===== src/rtl/mem_arbiter.sv =====
// Two-requester round-robin arbiter and sequencer for a single-port memory.
// One transaction in flight at a time: grant + start pulse, fixed-latency wait,
// then read-back capture and a done pulse to the winner. All outputs registered.
module mem_arbiter #(
    parameter int ADDR_W  = 8,
    parameter int DATA_W  = 8,
    parameter int MEM_LAT = 1
) (
    input  logic              clk,
    input  logic              rst_n,
    input  logic [1:0]        req,
    input  logic [1:0]        we,
    input  logic [ADDR_W-1:0] addr0,
    input  logic [ADDR_W-1:0] addr1,
    input  logic [DATA_W-1:0] wdata0,
    input  logic [DATA_W-1:0] wdata1,
    output logic [1:0]        gnt,
    output logic [1:0]        done,
    output logic [DATA_W-1:0] rdata,
    output logic              mem_start,
    output logic              mem_write,
    output logic [ADDR_W-1:0] mem_addr,
    output logic [DATA_W-1:0] mem_wdata,
    input  logic [DATA_W-1:0] mem_rdata
);

    localparam int CNT_W = 4;

    typedef enum logic [1:0] {S_IDLE, S_ISSUE, S_WAIT, S_DONE} state_t;

    state_t            state_q, state_d;
    logic [CNT_W-1:0]  cnt_q, cnt_d;
    logic              win_q, win_d;     // requester owning the current transaction
    logic              prio_q, prio_d;   // requester favoured when both request
    logic [1:0]        gnt_q, gnt_d;
    logic [1:0]        done_q, done_d;
    logic [DATA_W-1:0] rdata_q, rdata_d;
    logic              start_q, start_d;
    logic              write_q, write_d;
    logic [ADDR_W-1:0] addr_q, addr_d;
    logic [DATA_W-1:0] wdata_q, wdata_d;
    logic              pick;

    // Next-state and registered-output computation for the transaction sequencer
    always_comb begin
        state_d = state_q;
        cnt_d   = cnt_q;
        win_d   = win_q;
        prio_d  = prio_q;
        gnt_d   = 2'b00;
        done_d  = 2'b00;
        rdata_d = rdata_q;
        start_d = 1'b0;
        write_d = write_q;
        addr_d  = addr_q;
        wdata_d = wdata_q;
        // Lone requester wins outright; on a tie the pointer decides.
        pick    = (req == 2'b11) ? prio_q : req[1];
        case (state_q)
            S_IDLE: begin
                if (req != 2'b00) begin
                    win_d   = pick;
                    write_d = we[pick];
                    addr_d  = pick ? addr1 : addr0;
                    wdata_d = pick ? wdata1 : wdata0;
                    gnt_d   = pick ? 2'b10 : 2'b01;
                    start_d = 1'b1;
                    state_d = S_ISSUE;
                end
            end
            S_ISSUE: begin
                cnt_d   = CNT_W'(MEM_LAT - 1);
                state_d = S_WAIT;
            end
            S_WAIT: begin
                if (cnt_q == '0) begin
                    // Writes capture too: the memory returns the freshly written value.
                    rdata_d = mem_rdata;
                    done_d  = win_q ? 2'b10 : 2'b01;
                    state_d = S_DONE;
                end else begin
                    cnt_d = cnt_q - 1'b1;
                end
            end
            S_DONE: begin
                prio_d  = ~win_q;
                state_d = S_IDLE;
            end
            default: state_d = S_IDLE;
        endcase
    end

    // State and output registers with synchronous active-low reset
    always_ff @(posedge clk) begin
        if (!rst_n) begin
            state_q <= S_IDLE;
            cnt_q   <= '0;
            win_q   <= 1'b0;
            prio_q  <= 1'b0;
            gnt_q   <= 2'b00;
            done_q  <= 2'b00;
            rdata_q <= '0;
            start_q <= 1'b0;
            write_q <= 1'b0;
            addr_q  <= '0;
            wdata_q <= '0;
        end else begin
            state_q <= state_d;
            cnt_q   <= cnt_d;
            win_q   <= win_d;
            prio_q  <= prio_d;
            gnt_q   <= gnt_d;
            done_q  <= done_d;
            rdata_q <= rdata_d;
            start_q <= start_d;
            write_q <= write_d;
            addr_q  <= addr_d;
            wdata_q <= wdata_d;
        end
    end

    assign gnt       = gnt_q;
    assign done      = done_q;
    assign rdata     = rdata_q;
    assign mem_start = start_q;
    assign mem_write = write_q;
    assign mem_addr  = addr_q;
    assign mem_wdata = wdata_q;

endmodule

===== config.mk =====
export PLATFORM = asap7
export DESIGN_NAME = mem_arbiter
export DESIGN_NICKNAME = d
export VERILOG_FILES = /design/src/rtl/mem_arbiter.sv
export SDC_FILE = /design/constraint.sdc
export NUM_CORES = 1
export LEC_CHECK = 0
export BUFFER_PORTS_ARGS = -buffer_cell BUFx2_ASAP7_75t_R
export CORE_UTILIZATION = 41
export CORNER = BC
export CTS_CLUSTER_SIZE = 20
export DETAILED_ROUTE_END_ITERATION = 10
export PLACE_DENSITY = 0.7
export SLEW_MARGIN = 20
export SYNTH_ARGS = -nofsm -noshare
export SYNTH_HDL_FRONTEND = slang
export SYNTH_SLANG_ARGS = --single-unit

===== constraint.sdc =====
# times in ps, capacitances in fF
create_clock -name clk -period 230 [get_ports clk]
set_clock_uncertainty 20 [all_clocks]
set_input_delay 11.5 -clock clk [delete_from_list [all_inputs] [get_ports clk]]
set_output_delay 11.5 -clock clk [all_outputs]
set_load 10 [all_outputs]

==> results.txt, run 1 <==
The area growth from synthesis to layout came out at 48.2%. Setup violations remaining at the end of the flow were counted as 0. After synthesis, the largest family of logic cells by area is compound AO/OA/AOI/OAI gates.

After floorplanning, the core was sized to cover 70.5 sq um. For the arrival time at the worst endpoint, the log shows 201 ps. The tightest min-delay check is of the input pin to flip-flop type. The number of antenna diodes in the final layout is 0.

The H-tree was split into 2 levels. The post-synthesis instance total is 219. The leading area contributor after synthesis is DFFHQNx1_ASAP7_75t_R.

The tools report the wire length on M2 as 236 microns. The HPWL after detailed placement is 435 microns. In this run, synthesis produced a sequential element count of 38.

Buffers placed on the I/O ports in this run total 75. The routed length on M4 is 76 microns. The horizontal extent of the die is 10.5 microns, and the fraction of post-synthesis cell area in the top cell type by area is 0.377.

Static timing analysis puts the maximum clock frequency at 5300 MHz. The adder-cell share of the synthesized area came out at 0. Summed over all nets, wire length on M3 after detailed routing comes to 346 microns. Across the run, the number of max-cap violations was 0.

The netlist uses 21 different library cells. The wire length after detailed routing is 695 microns, and the post-synthesis net count is 265. The setup slack of the critical path after layout is 41.2 ps, and the leakage dissipation is 0.0256 uW.

The first global-routing pass estimated 1140 microns of wire. The logs give 0 ps for the accumulated negative setup slack and 76 for the I/O pin total. The number of sinks on the clock net is 38, and the xor/xnor share of the synthesized area is 0.00546. The remaining max-slew budget at the tightest pin is 0.722. The root buffer cell chosen for the clock tree is BUFx2_ASAP7_75t_R. For the starting density of the core, the log shows 0.417. The total standard cell area after synthesis was 29.4 sq um; the data required time at the worst endpoint was 242 ps. The total number of vias was 2,658; the register clock-pin slew on the reported worst setup and hold paths was 28 ps.

The die area came out at 109 sq um. The tools report the largest net degree at the start of global routing as 37. The logs give 0.0792 for the global-route total usage across every layer and 0 for the number of nets with antenna violations after routing. The maximum clock path buffer count was 2. The post-placement setup slack was 47.5 ps; the post-detailed-route wirelength per cell was 1.55 microns. For the max-slew violation count, the log shows 0. The initial DRC count came out at 31. In the routed design, unresolved DRC markers number 0. The congestion estimate from routability-driven global placement came to 0.505.

The synthesized-area fraction occupied by ao, oa, aoi and oai cells was 0.396; the register area share after synthesis was 0.377. The logs give 31 for the row count and 0 for the hold violation total from the final report. From bottom edge to top edge, the die measures 10.5 microns. The final layout contains 431 nets. The number of resized instances in the post-cts repair step is 0, and the count of warnings emitted by yosys is 1. The tools report the element type at the critical path end as a flip-flop. The number of hold buffers added after CTS was 92. Power spread over the standard cell area amounts to 23,300 nW/um^2.

The pre-antenna-repair detailed-routing pass consisted of 4 iterations. For the remaining global-route overflow, the log shows 0. Setup repair after global routing left no endpoint under its margin. TritonCTS built the clock tree.

Share of the clock period used by the worst path: 0.821. The post-route minimum period is 189 ps. The share of synthesized cell area in and, or, nand and nor gates came out at 0.104. The worst-case IR drop observed on VDD is 4.92 mV. By area the synthesized netlist is led by DFFHQNx1_ASAP7_75t_R, OA31x2_ASAP7_75t_R, OA21x2_ASAP7_75t_R. The post-route core utilization is 0.618, and the largest driver fanout on the critical path is 13. Clock latency on the worst-skew pair, taken at its later pin, is 39 ps. The CTS buffer count is 5, and the number of vias per cell is 5.93. The tools report the total instance count after detailed placement as 343. Summing all placed instances gives a cell area of 35.5 sq um. A synthesized cell averages 0.134 sq um. The area of all placed cells without fillers is 43.6 sq um. The flow ran to the end, and the final reports show no timing, DRC or antenna violations. The type of the setup path with the least slack is flip-flop to flip-flop.

The fraction of final layout cells with drive strength greater than 1 was 0.723; the pin slew with the least headroom to its limit was 88.9 ps. The via count of the first global-routing pass is 2,713. The count of buffers added by post-CTS timing repair for setup was 0.

The tools report the startpoint type of the worst setup path as a flip-flop. The finished layout holds 448 standard cells, fillers aside.
==> registers in the layout (all words and copies together), names as in the netlist <==
name / cells
mem_addr: 8
mem_wdata: 8
rdata: 8
cnt_q: 4
done: 2
gnt: 2
state_q: 2
mem_start: 1
mem_write: 1
prio_q: 1
win_q: 1
==> where the power goes <==
part | internal (uW) | switching (uW) | leakage (uW)
clock | 95.0 | 87.0 | 0.000766
combinational | 209 | 283 | 0.0187
sequential | 324 | 17.2 | 0.00615
total | 628 | 387 | 0.0256
==> critical path: stages (launching register included) <==
cell,delay (ps)
DFFHQNx1_ASAP7_75t_R,51
NAND2x1_ASAP7_75t_R,15
AO21x1_ASAP7_75t_R,29
BUFx6f_ASAP7_75t_R,24
OA31x2_ASAP7_75t_R,25
BUFx2_ASAP7_75t_R,13
==> cell usage after synthesis <==
master                count
BUFx4f_ASAP7_75t_R        1
XOR2x2_ASAP7_75t_R        1
AND3x2_ASAP7_75t_R        2
OA211x2_ASAP7_75t_R      31
AND4x1_ASAP7_75t_R        3
AND2x2_ASAP7_75t_R        4
NOR2x1_ASAP7_75t_R        1
OR4x1_ASAP7_75t_R         8
INVx1_ASAP7_75t_R        42
OR3x1_ASAP7_75t_R         4
BUFx6f_ASAP7_75t_R        3
BUFx3_ASAP7_75t_R         3
AND3x1_ASAP7_75t_R        3
DFFHQNx1_ASAP7_75t_R     38
OA21x2_ASAP7_75t_R       36
NAND2x1_ASAP7_75t_R       5
OA31x2_ASAP7_75t_R       19
AO21x1_ASAP7_75t_R        2
NAND3x1_ASAP7_75t_R       1
BUFx2_ASAP7_75t_R        11
OR2x2_ASAP7_75t_R         1
==> final timing paths <==
path	from	endpoint	slack, ps	cells past startpoint
max	state_q[0]	mem_addr[3]	41	5
min	wdata1[3]	mem_wdata[3]	2	4
max reg2reg	state_q[0]	mem_addr[3]	41	5
min reg2reg	win_q	done[0]	21	1
==> stage by stage <==
step	power [uW]	hold slack [ps]
final	1020	2.27
after detailed placement	786	19.6
after global placement	784	19.5
after global routing	1040	0.298
after floorplan	721	7.35
after CTS	1020	0.312
==> kinds of logic (layout without fill, tap and decap cells) <==
kind of cell | after synthesis | in the layout
and+or+nand+nor | 32 | 32
DFF | 38 | 38
AOI/OAI and AO/OA | 88 | 88
buffers and inverters | 60 | 227
xor gates and xnor gates | 1 | 1
==> cell type report <==
type,count,area (sq um)
inverters,42,1.84
multi-input cells,121,14.8
repair buffers,177,13.0
well taps,62,1.81
clock buffers,7,0.875
flip-flops and latches,38,11.1
fillers,362,27.0
clock inverters,1,0.0729
==> routing by layer <==
layer	GRT usage	share of wire	vias to the layer above
M1	-	-	1098
M2	0.147	0.34	1370
M3	0.171	0.50	145
M4	0.0375	0.11	45
M5	0.0291	0.050	0
M6	0	0	0
M7	0	0	-
==> placed cells by master, fill, tap and decap left out, drive strengths merged <==
cell,count
BUF,184
INV,43
DFFHQN,38
OA21,36
OA211,31
OA31,19
OR4,8
NAND2,5
AND3,5
AND2,4
OR3,4
AND4,3
AO21,2
NAND3,1
XOR2,1
NOR2,1
OR2,1
No activity file was read; power rests on OpenSTA's default activity.
==> run 2, diff against run 1 <==
- clock period: 230 -> 190 ps (I/O delays scaled with it)
==> run 2 against run 1 <==
Net effect: cell area is 0.70% higher; sequential share of layout area is 0.14 points lower; worst setup slack worse by 38 ps; critical endpoint is now mem_wdata[3]; largest power group unchanged; highest routed layer unchanged.
==> results.txt, run 2 (same netlist as run 1, synthesis figures left out) <==
The filler-free cell count of the finished design came out at 454 (was 448). Path type of the worst min-delay path: input pin to flip-flop (unchanged). The run finished with clean final reports.

The number of remaining DRC errors is 0 (unchanged). The first-pass GRT wire length is 1130 microns (was 1140 microns). The logs give 0 (unchanged) for the remaining global-route overflow and 38 ps (was 39 ps) for the clock network latency to the later pin of the worst-skew pair. The row count is 31 (unchanged). CP cell instances: OA211x2 > BUFx3 > OA21x2 > OA31x2 > BUFx2 (was NAND2x1 > AO21x1 > BUFx6f > OA31x2 > BUFx2). The area growth from synthesis to layout came out at 49.3% (was 48.2%). The critical path startpoint is state_q[0] (unchanged). Post-route minimum period: 187 ps (was 189 ps). The number of buffers and inverters on the critical path is 2 (unchanged). The tools report the root buffer selected by CTS as BUFx2_ASAP7_75t_R (unchanged). The tools report the M3 layer wire length in the routed design as 345 microns (was 346 microns).

The register clock-pin slew on the reported worst setup and hold paths is 24 ps (was 28 ps). The number of diodes added for antenna fixing was 0 (unchanged). The startpoint type of the worst setup path is a flip-flop (unchanged).

Layout net count: 439 (was 431). For the leakage dissipation, the log shows 0.0260 uW (was 0.0256 uW). The power per cell area works out to 26,700 nW/um^2 (was 23,300 nW/um^2). TritonCTS built the clock tree.

The run gives 687 microns (was 695 microns) as the wire length after detailed routing. The stage delay of the slowest cell on the critical path works out to 53 ps (was 51 ps). For the hold violation total from the final report, the log shows 0 (unchanged).

The post-detailed-route wirelength per cell is 1.51 microns (was 1.55 microns). The tools report the element type at the critical path end as a flip-flop (unchanged). The accumulated negative setup slack came out at 0 ps (unchanged). Total number of vias: 2,682 (was 2,658). The logic depth of the worst setup path including buffers is 5 (unchanged), and the routed length on M4 is 75 microns (was 76 microns).

The run gives 109 sq um (unchanged) as the die area. For the number of nets with antenna violations after routing, the log shows 0 (unchanged). Leading cell types in the layout, fill and taps excluded: BUFx2_ASAP7_75t_R, INVx1_ASAP7_75t_R, DFFHQNx1_ASAP7_75t_R (unchanged). The logs give 0 (unchanged) for the max-slew violation count and 0.508 (was 0.505) for the global placer's final weighted congestion. The via count of the first global-routing pass came out at 2,678 (was 2,713). The total instance count after detailed placement is 351 (was 343), and the die height is 10.5 microns (unchanged). The number of vias per cell was 5.91 (was 5.93); the arrival time at the worst endpoint was 205 ps (was 201 ps).

The fraction of final layout cells with drive strength greater than 1 is 0.730 (was 0.723). The origin of the critical flop-to-flop path was state_q[0] (unchanged). The CTS buffer count was 5 (unchanged). The standard cell core area is 70.5 sq um (unchanged). The number of sinks on the clock net was 38 (unchanged). The horizontal extent of the die works out to 10.5 microns (unchanged). Highest attainable clock frequency: 5360 MHz (was 5300 MHz).

The number of violations of the max-capacitance limit is 0 (unchanged), and the number of setup violations in the final report is 0 (unchanged). The placed wire-length estimate was 444 microns (was 435 microns); the I/O pin total was 76 (unchanged). The number of cells traversed by the worst register-to-register path is 5 (unchanged). The largest net degree at the start of global routing was 37 (unchanged); the number of levels the H-tree was split into was 2 (unchanged).

The share of the clock period used by the worst path was 0.983 (was 0.821). The family with the most delay on the worst path is compound AO/OA/AOI/OAI gates (unchanged). The slowest stage cell on the critical path is DFFHQNx2_ASAP7_75t_R (was DFFHQNx1_ASAP7_75t_R).

The remaining max-slew budget at the tightest pin came out at 0.693 (was 0.722). The logs give 2 (unchanged) for the maximum clock path buffer count and 0 (unchanged) for the count of buffers added by post-CTS timing repair for setup. Leading cell type in the layout, fill and taps excluded: BUFx2_ASAP7_75t_R (unchanged).

The port buffer count is 75 (unchanged). Setup repair after global routing left no endpoint under its margin. Global-route total usage across every layer: 0.0787 (was 0.0792). Worst ir drop on vdd: 5.95 mV (was 4.92 mV). The logs give 233 microns (was 236 microns) for the wire length on M2 and 4 (unchanged) for the detailed-routing iteration count for the pre-antenna-repair pass. The data required time at the worst endpoint is 209 ps (was 242 ps), and the pin slew with the least headroom to its limit is 98.3 ps (was 88.9 ps). The end of the worst register-to-register path is mem_wdata[3] (was mem_addr[3]). Destination of the critical timing path: mem_wdata[3] (was mem_addr[3]). The type of the setup path with the least slack was flip-flop to flip-flop (unchanged). For the minimum setup slack among reg-to-reg paths, the log shows 3 ps (was 41 ps). The starting density of the core is 0.417 (unchanged). The run gives 27 (was 31) as the initial DRC count. The largest driver fanout on the critical path was 8 (was 13).
==> run 2: cell types whose count changed in the layout (fill, tap and decap cells not counted), sizes merged <==
cell  change
INV       -1
BUF       +7
==> run 2: worst min path at each step <==
stage                          from           end  slack [ps]  depth (start not counted)
after floorplan            addr0[0]   mem_addr[0]           5                          2
final                     wdata1[2]  mem_wdata[2]         0.8                          4
after global routing      wdata1[7]  mem_wdata[7]        0.09                          4
after detailed placement   addr0[0]   mem_addr[0]          18                          3
after CTS                  addr1[4]   mem_addr[4]        0.05                          4
after global placement    wdata0[7]  mem_wdata[7]          17                          3
==> run 2: power breakdown <==
part | switching (uW) | total [uW] | internal, uW | leakage, uW
Sequential | 20.5 | 413 | 393 | 0.00619
Clock | 92.9 | 141 | 48.4 | 0.000304
Combinational | 346 | 617 | 271 | 0.0195
==> run 2: per-stage QoR <==
stage / utilization / hold WS, ps / setup WS (ps) / cell area, sq um / power, uW
2_1_floorplan: - / 5.35 / 9.91 / 29.4 / 872
3_3_place_gp: 0.515 / 17.5 / 11.8 / 36.3 / 968
3_5_place_dp: 0.515 / 17.6 / 9.07 / 36.3 / 970
4_1_cts: 0.616 / 0.0457 / 3.68 / 43.4 / 1170
5_1_grt: 0.622 / 0.0868 / 0.455 / 43.9 / 1200
6_report: 0.622 / 0.780 / 3.28 / 43.9 / 1170
==> run 2: area by class of cell <==
cell class / count / area, sq um
clock buffer: 6 / 0.481
inverter: 42 / 1.84
tap: 62 / 1.81
sequential: 38 / 11.1
multi-input combinational: 121 / 14.8
fill: 335 / 26.7
timing repair buffer: 185 / 13.8
==> run 2: repair_timing <==
item / 4_1_cts / 5_1_grt
endpoints found under the setup margin: 0 / 10
hold buffers: 91 / 6
gates resized for setup: 0 / 1
hold endpoints to repair: 31 / 6
==> run 2: worst min-delay path, cell delays in order <==
cell and delay [ps]:
BUFx2_ASAP7_75t_R 10, OA211x2_ASAP7_75t_R 24, OA31x2_ASAP7_75t_R 16, BUFx2_ASAP7_75t_R 12
==> run 2: metal layers <==
metal | GRT usage | part of all wire | vias to the layer above
M1 | - | - | 1112
M2 | 0.150 | 0.34 | 1383
M3 | 0.164 | 0.50 | 147
M4 | 0.0382 | 0.11 | 40
M5 | 0.0310 | 0.048 | 0
M6 | 0 | 0 | 0
M7 | 0 | 0 | -
